File: src/rtl/register_map_table_if.sv
// register_map_table_if: decoder-side op/lookup bundle for the register map table
interface register_map_table_if #(
  parameter int NUM_REGS   = 4,
  parameter int CKPT_DEPTH = 2
);
  localparam int REG_W = $clog2(NUM_REGS);
  localparam int CNT_W = $clog2(CKPT_DEPTH + 1);
  logic             op_valid;
  logic [2:0]       op_code;
  logic [REG_W-1:0] op_reg_a;
  logic [REG_W-1:0] op_reg_b;
  logic [REG_W-1:0] map_a;
  logic [REG_W-1:0] map_b;
  logic [CNT_W-1:0] ckpt_count;
  logic             ckpt_full;
  logic             ckpt_empty;
  logic             op_error;
  modport master (
    output op_valid, op_code, op_reg_a, op_reg_b,
    input  map_a, map_b, ckpt_count, ckpt_full, ckpt_empty, op_error
  );
  modport slave (
    input  op_valid, op_code, op_reg_a, op_reg_b,
    output map_a, map_b, ckpt_count, ckpt_full, ckpt_empty, op_error
  );
endinterface

File: src/rtl/register_map_table.sv
// register_map_table: logical->physical register map with swap/rotate/clear and a checkpoint stack
module register_map_table #(
  parameter int NUM_REGS   = 4,
  parameter int CKPT_DEPTH = 2
) (
  input logic                 clk,
  input logic                 reset,
  register_map_table_if.slave bus
);
  localparam int REG_W = $clog2(NUM_REGS);
  localparam int CNT_W = $clog2(CKPT_DEPTH + 1);
  typedef logic [REG_W-1:0] tbl_t [NUM_REGS];
  tbl_t             tbl_q, tbl_d, id_tbl;
  tbl_t             stk_q [CKPT_DEPTH];
  tbl_t             stk_d [CKPT_DEPTH];
  logic [CNT_W-1:0] cnt_q, cnt_d;
  logic             err_q, err_d;
  logic             a_ok, b_ok, full, empty;
  always_comb begin
    for (int i = 0; i < NUM_REGS; i++) id_tbl[i] = REG_W'(i);
  end
  assign a_ok            = 32'(bus.op_reg_a) < NUM_REGS;
  assign b_ok            = 32'(bus.op_reg_b) < NUM_REGS;
  assign full            = cnt_q == CNT_W'(CKPT_DEPTH);
  assign empty           = cnt_q == '0;
  assign bus.map_a       = a_ok ? tbl_q[bus.op_reg_a] : '0;
  assign bus.map_b       = b_ok ? tbl_q[bus.op_reg_b] : '0;
  assign bus.ckpt_count  = cnt_q;
  assign bus.ckpt_full   = full;
  assign bus.ckpt_empty  = empty;
  assign bus.op_error    = err_q;
  // stack slots are selected by comparing against the count so no index wider than the array is ever used
  always_comb begin
    tbl_d = tbl_q;
    stk_d = stk_q;
    cnt_d = cnt_q;
    err_d = 1'b0;
    if (bus.op_valid)
      case (bus.op_code)
        3'd1: if (a_ok && b_ok) begin
                tbl_d[bus.op_reg_a] = tbl_q[bus.op_reg_b];
                tbl_d[bus.op_reg_b] = tbl_q[bus.op_reg_a];
              end else err_d = 1'b1;
        3'd2: for (int i = 0; i < NUM_REGS; i++) tbl_d[i] = tbl_q[(i + 1) % NUM_REGS];
        3'd3: if (full) err_d = 1'b1;
              else begin
                for (int i = 0; i < CKPT_DEPTH; i++) if (cnt_q == CNT_W'(i)) stk_d[i] = tbl_q;
                cnt_d = cnt_q + CNT_W'(1);
              end
        3'd4: if (empty) err_d = 1'b1;
              else begin
                for (int i = 0; i < CKPT_DEPTH; i++) if (cnt_q == CNT_W'(i + 1)) tbl_d = stk_q[i];
                cnt_d = cnt_q - CNT_W'(1);
              end
        3'd5: if (empty) err_d = 1'b1;
              else cnt_d = cnt_q - CNT_W'(1);
        3'd6: tbl_d = id_tbl;
        3'd7: err_d = 1'b1;
        default: ;
      endcase
  end
  always_ff @(posedge clk) begin
    if (reset) begin
      tbl_q <= id_tbl;
      cnt_q <= '0;
      err_q <= 1'b0;
    end else begin
      tbl_q <= tbl_d;
      cnt_q <= cnt_d;
      err_q <= err_d;
    end
  end
  always_ff @(posedge clk) stk_q <= stk_d;
endmodule
File: src/flat_wrapper.sv
// flat-port wrapper written by rule: the top's interface ports become plain ports
module register_map_table_flat 
#(
  parameter int NUM_REGS   = 4,
  parameter int CKPT_DEPTH = 2
)
  (clk, reset, bus_op_valid, bus_op_code, bus_op_reg_a, bus_op_reg_b, bus_map_a, bus_map_b, bus_ckpt_count, bus_ckpt_full, bus_ckpt_empty, bus_op_error);
  register_map_table_if #(.NUM_REGS(NUM_REGS), .CKPT_DEPTH(CKPT_DEPTH)) bus_i ();
  input logic clk;
  input logic reset;
  input wire logic [$bits(bus_i.op_valid)-1:0] bus_op_valid;
  input wire logic [$bits(bus_i.op_code)-1:0] bus_op_code;
  input wire logic [$bits(bus_i.op_reg_a)-1:0] bus_op_reg_a;
  input wire logic [$bits(bus_i.op_reg_b)-1:0] bus_op_reg_b;
  output wire logic [$bits(bus_i.map_a)-1:0] bus_map_a;
  output wire logic [$bits(bus_i.map_b)-1:0] bus_map_b;
  output wire logic [$bits(bus_i.ckpt_count)-1:0] bus_ckpt_count;
  output wire logic [$bits(bus_i.ckpt_full)-1:0] bus_ckpt_full;
  output wire logic [$bits(bus_i.ckpt_empty)-1:0] bus_ckpt_empty;
  output wire logic [$bits(bus_i.op_error)-1:0] bus_op_error;
  assign bus_i.op_valid = bus_op_valid;
  assign bus_i.op_code = bus_op_code;
  assign bus_i.op_reg_a = bus_op_reg_a;
  assign bus_i.op_reg_b = bus_op_reg_b;
  assign bus_map_a = bus_i.map_a;
  assign bus_map_b = bus_i.map_b;
  assign bus_ckpt_count = bus_i.ckpt_count;
  assign bus_ckpt_full = bus_i.ckpt_full;
  assign bus_ckpt_empty = bus_i.ckpt_empty;
  assign bus_op_error = bus_i.op_error;
  register_map_table #(.NUM_REGS(NUM_REGS), .CKPT_DEPTH(CKPT_DEPTH)) u_core (.clk(clk), .reset(reset), .bus(bus_i));
endmodule
File: config.mk
export PLATFORM = ihp-sg13g2
export DESIGN_NAME = register_map_table_flat
export DESIGN_NICKNAME = d
export VERILOG_FILES = /design/src/rtl/register_map_table_if.sv /design/src/rtl/register_map_table.sv /design/src/flat_wrapper.sv
export SDC_FILE = /design/constraint.sdc
export NUM_CORES = 1
export LEC_CHECK = 0
export BUFFER_PORTS_ARGS = -buffer_cell sg13g2_buf_2
export CORE_MARGIN = 20
export CORE_UTILIZATION = 55
export CTS_BUF_LIST = sg13g2_buf_4 sg13g2_buf_8
export CTS_CLUSTER_DIAMETER = 40
export CTS_CLUSTER_SIZE = 6
export DETAILED_ROUTE_END_ITERATION = 8
export PLACE_DENSITY = 0.8
export SLEW_MARGIN = 20
export SYNTH_ARGS = -nofsm -noshare
export SYNTH_HDL_FRONTEND = slang
export SYNTH_SLANG_ARGS = --single-unit
File: constraint.sdc
create_clock -name clk -period 3.1 [get_ports clk]
set_input_delay 0.155 -clock clk [delete_from_list [all_inputs] [get_ports clk]]
set_output_delay 0.155 -clock clk [all_outputs]
set_load 0.02 [all_outputs]
==> results of run 1 <==
worst max-delay path, cell delays in order (launching register included):
cell      delay, ps
dfrbpq_1        230
buf_1           140
nand2b_1         80
buf_1           220
mux2_1          210
a221oi_1        130
and3_1          150
a21oi_1          70
cell usage after synthesis, drive strengths merged:
cell type | instances | area share
a21oi | 6 | 0.019
a221oi | 10 | 0.045
a22oi | 10 | 0.034
and2 | 4 | 0.012
and3 | 1 | 0.0039
buf | 11 | 0.034
dfrbpq | 27 | 0.41
inv | 11 | 0.019
mux2 | 31 | 0.17
mux4 | 3 | 0.035
nand2 | 7 | 0.017
nand2b | 6 | 0.017
nand3b | 1 | 0.0039
nand4 | 5 | 0.017
nor2 | 13 | 0.030
nor2b | 8 | 0.024
nor3 | 12 | 0.038
nor4 | 3 | 0.010
o21ai | 9 | 0.025
or2 | 9 | 0.025
tiehi | 1 | 0.0023
xor2 | 1 | 0.0045
routing by layer:
layer   wire (µm)  vias up  global-route usage
Metal2       2930      685               0.151
Metal5         16        -                   0
Metal1          -      784                   -
Metal4        264        2             0.00173
Metal3       2760       53               0.103
registers in the layout (all words and copies together) (netlist names):
name,count
u_core.bus.op_error,1
u_core.stk_q,16
u_core.tbl_q,8
u_core.bus.ckpt_count,2
kinds of logic (layout without fill, tap and decap cells):
kind of cell	after synthesis	count (layout)	share of synthesized area
DFF	27	27	0.410
and+or+nand+nor	69	69	0.198
xor gates and xnor gates	1	1	0.00450
buffers and inverters	22	44	0.0523
AOI/OAI and AO/OA	35	35	0.123
other	1	27	0.00225
muxes	34	34	0.210
power groups by stage:
stage / logic (mW) / clock network (mW) / registers, mW
CTS: 0.113 / 0.137 / 0.520
detailed placement: 0.112 / 0 / 0.526
floorplan: 0.0857 / 0 / 0.521
global route: 0.124 / 0.149 / 0.523
global placement: 0.111 / 0 / 0.525
finish: 0.114 / 0.134 / 0.520
area by class of cell:
| type | count | area [µm²] | area share |
|---|---|---|---|
| Clock inverter | 1 | 5.44 | 0.00151 |
| Sequential cell | 27 | 1320 | 0.366 |
| Timing Repair Buffer | 27 | 229 | 0.0633 |
| Tie cell | 27 | 196 | 0.0543 |
| Clock buffer | 5 | 72.6 | 0.0201 |
| Multi-Input combinational cell | 139 | 1730 | 0.478 |
| Inverter | 11 | 59.9 | 0.0166 |
through the flow:
stage               utilization  instance area, µm²
finish                    0.659                3610
floorplan                     -                3410
global placement          0.644                3530
detailed placement        0.644                3530
global route              0.659                3610
CTS                       0.659                3610
worst max-delay path by stage:
stage                       to  slack [ps]  cells past startpoint
2_1_floorplan  u_core.tbl_q[4]        1940                      7
3_3_place_gp   u_core.tbl_q[4]        1750                      7
3_5_place_dp   u_core.stk_q[6]        1740                      6
4_1_cts        u_core.tbl_q[4]        1730                      7
5_1_grt        u_core.tbl_q[3]        1630                      7
6_report       u_core.tbl_q[4]        1730                      7
==> impl_metrics.env, run 1 <==
export IMPL_die_h_um=117
export IMPL_vias=1524
export IMPL_cts_setup_buffers=0
export IMPL_rows=19
export IMPL_io_buffers=18
export IMPL_final_cell_mix="mux2_1, dfrbpq_1, tiehi, buf_2"
export IMPL_core_area_um2=5480
export IMPL_dr_pass1_iters=4
export IMPL_clk_path_buf_depth=2
export IMPL_grt_pass1_vias=1540
export IMPL_final_min_clock_period_ps=1370
export IMPL_r2r_start="u_core.bus.ckpt_count[1]"
export IMPL_fmax_mhz=731
export IMPL_hold_end="u_core.bus.op_error"
export IMPL_end_kind="flip-flop"
export IMPL_root_buffer="buf_4"
export IMPL_ys_types=30
export IMPL_hold_path_class="in -> reg"
export IMPL_powerDensity_nw_per_um2=213
export IMPL_grt_max_degree=9
export IMPL_timing_final_crit_share=0.442
export IMPL_cts_reportedPaths_clkPinSlew_ps=50
export IMPL_drtIter0Drc=91
export IMPL_final_antenna_net_count=0
export IMPL_p_seq_frac=0.677
export IMPL_fp_dieArea_um2=13600
export IMPL_finalMaxSlewViolations=0
export IMPL_hold_start="reset"
export IMPL_die_x_um=117
export IMPL_reg2reg_slack_ps=1730
export IMPL_cts_made_buffers=5
export IMPL_slew_headroom=0.836
export IMPL_combPwrFrac=0.148
export IMPL_grt_overflow=0
export IMPL_critPathLaunchType="flip-flop"
export IMPL_hold_depth=2
export IMPL_area_delta_synth_final_pct=12.0
export IMPL_ys_seq_area_frac=0.410
export IMPL_wire_per_inst_um=25.2
export IMPL_tns_ps=0
export IMPL_path_max_fanout=8
export IMPL_io_pins=19
export IMPL_maxCapViolCount=0
export IMPL_p_sw_frac=0.192
export IMPL_drc=0
export IMPL_yosys_warnings=1
export IMPL_r2r_end="u_core.tbl_q[4]"
export IMPL_clock_power_share=0.175
export IMPL_hold_viol=0
export IMPL_status="finished, final reports clean"
export IMPL_setup_viol=0
export IMPL_drt_total_wl_um=5970
export IMPL_crit_required_ps=3160
export IMPL_path_class="reg -> reg"
export IMPL_place_gp_congestion=0.481
export IMPL_synthCells=189
export IMPL_ir_worst_vdd_uv=2290
export IMPL_ctsHoldBuffers=0
export IMPL_antennaDiodeCount=0
export IMPL_synth_area_um2=3220
export IMPL_rr_worst_depth=7
export IMPL_finalPower_mw=0.768
export IMPL_avgSynthCellArea_um2=17.1
export IMPL_grt_pass1_wl_um=9660
export IMPL_numClockSinks=27
export IMPL_skew_ps=4.89
export IMPL_grtUsageTotal=0.0624
export IMPL_dp_hpwl_um=4660
export IMPL_antenna_found_initial=0
export IMPL_final_common_cell="mux2_1"
export IMPL_post_cts_resized=0
export IMPL_crit_arrival_ps=1430
export IMPL_cts_tree="done"
export IMPL_insertion_delay_ps=200
export IMPL_cts_max_level=2
export IMPL_worst_pin_slew_ps=412
export IMPL_stdcell_count=237
export IMPL_timing_final_ws_setup_ps=1730
export IMPL_ys_ff_latch=27
export IMPL_hold_ws_ps=116
export IMPL_n_tap_cell=0
export IMPL_dp_cells=231
export IMPL_nNetsFinal=248
export IMPL_internal_power_mw=0.620
export IMPL_p_leak_nw=132
export IMPL_p_sw_mw=0.148
export IMPL_via_per_inst=6.43
export IMPL_nFillCells=290
export IMPL_drv_fanout=0
export IMPL_dpl_worst_slack_ps=1740
export IMPL_start_util=0.588
export IMPL_cp_startpoint="u_core.bus.ckpt_count[1]"
export IMPL_grt_setup_unrepaired="no"
export IMPL_drive_gt1_frac=0.127
(Power assumes the default switching activity.)
==> run 2: changes to the inputs <==
PLACE_DENSITY = 0.83   (was 0.8)
clock period = 1.13 ns   (was 3.1 ns; I/O delays follow)
==> run 2 against run 1 <==
  * Hold slack worse by 33 ps
  * Register-to-register slack worse by 1700 ps
  * Combinational power grew to 3.0 times the previous value
  * Count of clock-buffer cells in the layout stayed put
  * Cell area is 6.7% higher
  * Die area stayed put
  * Worst setup slack worse by 1700 ps
  * Wire length is 5.0% higher
  * Via count is 4.5% higher
  * Largest power group unchanged
  * Critical path depth is 2 lower
==> impl_metrics.env, run 2 (synthesized netlist as in run 1, its figures left out) <==
export IMPL_wl_metal4_um=354
export IMPL_wl_metal3_um=2740
export IMPL_critPathLaunchType="flip-flop"
export IMPL_tns_ps=0
export IMPL_hold_viol=0
export IMPL_r2r_start="u_core.tbl_q[7]"
export IMPL_grt_setup_unrepaired="no"
export IMPL_fp_dieArea_um2=13600
export IMPL_cp_top_family="simple AND/OR/NAND/NOR gates"
export IMPL_nNetsFinal=272
export IMPL_end_kind="flip-flop"
export IMPL_dr_pass1_iters=4
export IMPL_hold_end="u_core.bus.op_error"
export IMPL_hold_depth=3
export IMPL_regMostFlops="u_core.stk_q"
export IMPL_final_antenna_net_count=0
export IMPL_die_h_um=117
export IMPL_final_cell_mix="mux2_1, buf_1, tiehi, dfrbpq_1, buf_2"
export IMPL_die_x_um=117
export IMPL_via_per_inst=6.10
export IMPL_p_seq_frac=0.670
export IMPL_reg2reg_slack_ps=60
export IMPL_clock_power_share=0.169
export IMPL_slew_headroom=0.891
export IMPL_powerDensity_nw_per_um2=552
export IMPL_path_class="reg -> reg"
export IMPL_grt_pass1_vias=1628
export IMPL_antenna_found_initial=0
export IMPL_maxCapViolCount=0
export IMPL_grtUsageTotal=0.0655
export IMPL_grt_pass1_wl_um=10200
export IMPL_finalPower_mw=2.13
export IMPL_wire_per_inst_um=24.0
export IMPL_nFillCells=278
export IMPL_cts_tree="done"
export IMPL_setup_viol=0
export IMPL_grt_overflow=0
export IMPL_cpPeakStageDelay_ps=260
export IMPL_final_seq_area_um2=1320
export IMPL_cp_startpoint="u_core.tbl_q[7]"
export IMPL_drtIter0Drc=102
export IMPL_io_pins=19
export IMPL_rows=19
export IMPL_finalMaxSlewViolations=0
export IMPL_drv_fanout=0
export IMPL_final_common_cell="mux2_1"
export IMPL_fmax_mhz=936
export IMPL_p_sw_mw=0.406
export IMPL_worst_pin_slew_ps=273
export IMPL_status="finished, final reports clean"
export IMPL_p_leak_nw=117
export IMPL_largest_register_ffs=16
export IMPL_cts_reportedPaths_clkPinSlew_ps=50
export IMPL_cts_made_buffers=5
export IMPL_r2r_end="u_core.tbl_q[7]"
export IMPL_area_delta_synth_final_pct=19.5
export IMPL_skew_ps=6.08
export IMPL_root_buffer="buf_4"
export IMPL_combPwrFrac=0.162
export IMPL_clk_path_buf_depth=2
export IMPL_grt_max_degree=9
export IMPL_drc=0
export IMPL_drt_total_wl_um=6270
export IMPL_start_util=0.588
export IMPL_dp_hpwl_um=5100
export IMPL_hold_start="bus_op_valid"
export IMPL_rr_worst_depth=5
export IMPL_n_tap_cell=0
export IMPL_core_area_um2=5480
export IMPL_path_max_fanout=6
export IMPL_hold_path_class="in -> reg"
export IMPL_insertion_delay_ps=200
export IMPL_cp_num_buf_inv=0
export IMPL_crit_arrival_ps=1160
export IMPL_wl_metal2_um=3170
export IMPL_vias=1592
export IMPL_cp_slowest_cell="mux4_1"
export IMPL_numClockSinks=27
export IMPL_place_gp_congestion=0.539
export IMPL_io_buffers=18
export IMPL_cp_cell_sequence="mux4_1 > o21ai_1 > nand2b_1 > nand4_1 > nor2b_1"
export IMPL_internal_power_mw=1.72
export IMPL_final_min_clock_period_ps=1070
export IMPL_drive_gt1_frac=0.142
export IMPL_crit_required_ps=1220
export IMPL_ir_worst_vdd_uv=2230
export IMPL_timing_final_crit_share=0.946
export IMPL_cts_max_level=2
export IMPL_antennaDiodeCount=0
export IMPL_p_sw_frac=0.191
export IMPL_multi_input_area_um2=1750
## run 2: cell count changes in the layout (fill, tap and decap cells not counted)
| cell | previous run | this run |
|---|---|---|
| dfrbpq_2 | 0 | 1 |
| nand2b_2 | 0 | 1 |
| dlygate4sd3_1 | 0 | 1 |
| buf_4 | 5 | 7 |
| nand2b_1 | 6 | 5 |
| nor4_1 | 3 | 1 |
| buf_1 | 9 | 29 |
| nor4_2 | 0 | 2 |
| dfrbpq_1 | 27 | 26 |
| buf_8 | 0 | 1 |
## run 2: worst reg2reg max path: cells and delay by family, from the launching register on
family	cells	stage delay, ps
AO/OA/AOI/OAI	1	120
flip-flops	1	240
multiplexers	1	260
AND/OR/NAND/NOR	3	340
## run 2: worst max path at each step
stage / endpoint / slack [ps] / cells after the start
6_report: u_core.tbl_q[7] / 60 / 5
5_1_grt: u_core.tbl_q[7] / 2 / 5
4_1_cts: u_core.tbl_q[1] / 0.1 / 6
3_5_place_dp: u_core.tbl_q[1] / 10 / 6
3_3_place_gp: u_core.tbl_q[0] / 90 / 6
2_1_floorplan: u_core.tbl_q[4] / 10 / 7
## run 2: per-layer routing
layer | track usage | share of wire | vias up
Metal1 | - | - | 835
Metal2 | 0.165 | 0.51 | 696
Metal4 | 0.00415 | 0.056 | 0
Metal5 | 0 | 0 | -
Metal3 | 0.102 | 0.44 | 61
## run 2: per-stage QoR
stage                     hold slack (ps)  area (µm²)   util  cells  setup slack (ps)
final                                83.7        3850  0.703    261              61.2
after global routing                 93.0        3850  0.703    261              2.21
after CTS                            76.9        3810  0.695    259             0.112
after detailed placement              204        3720  0.678    252              10.1
after global placement                202        3720  0.678    252              90.9
after floorplan                       157        3430      -    215              14.3
## run 2: cell type report
type	instances	share of cell area
Clock buffer	5	0.0188
Tie cell	27	0.0508
Timing Repair Buffer	51	0.115
Inverter	11	0.0155
Clock inverter	1	0.00141
Sequential cell	27	0.344
Multi-Input combinational cell	139	0.455
## run 2: timing repair
action / 4_1_cts / 5_1_grt
hold endpoints to repair: 1 / 0
hold buffers: 1 / 0
setup endpoints to repair: 1 / 7
resized for setup: 0 / 4
setup buffers: 0 / 2
pin swaps: 1 / 3
## run 2: power by group through the flow
stage	logic [mW]	clock network, mW	registers, mW
2_1_floorplan	0.236	0	1.43
3_3_place_gp	0.323	0	1.44
5_1_grt	0.375	0.403	1.43
4_1_cts	0.333	0.369	1.43
3_5_place_dp	0.328	0	1.44
6_report	0.344	0.359	1.42
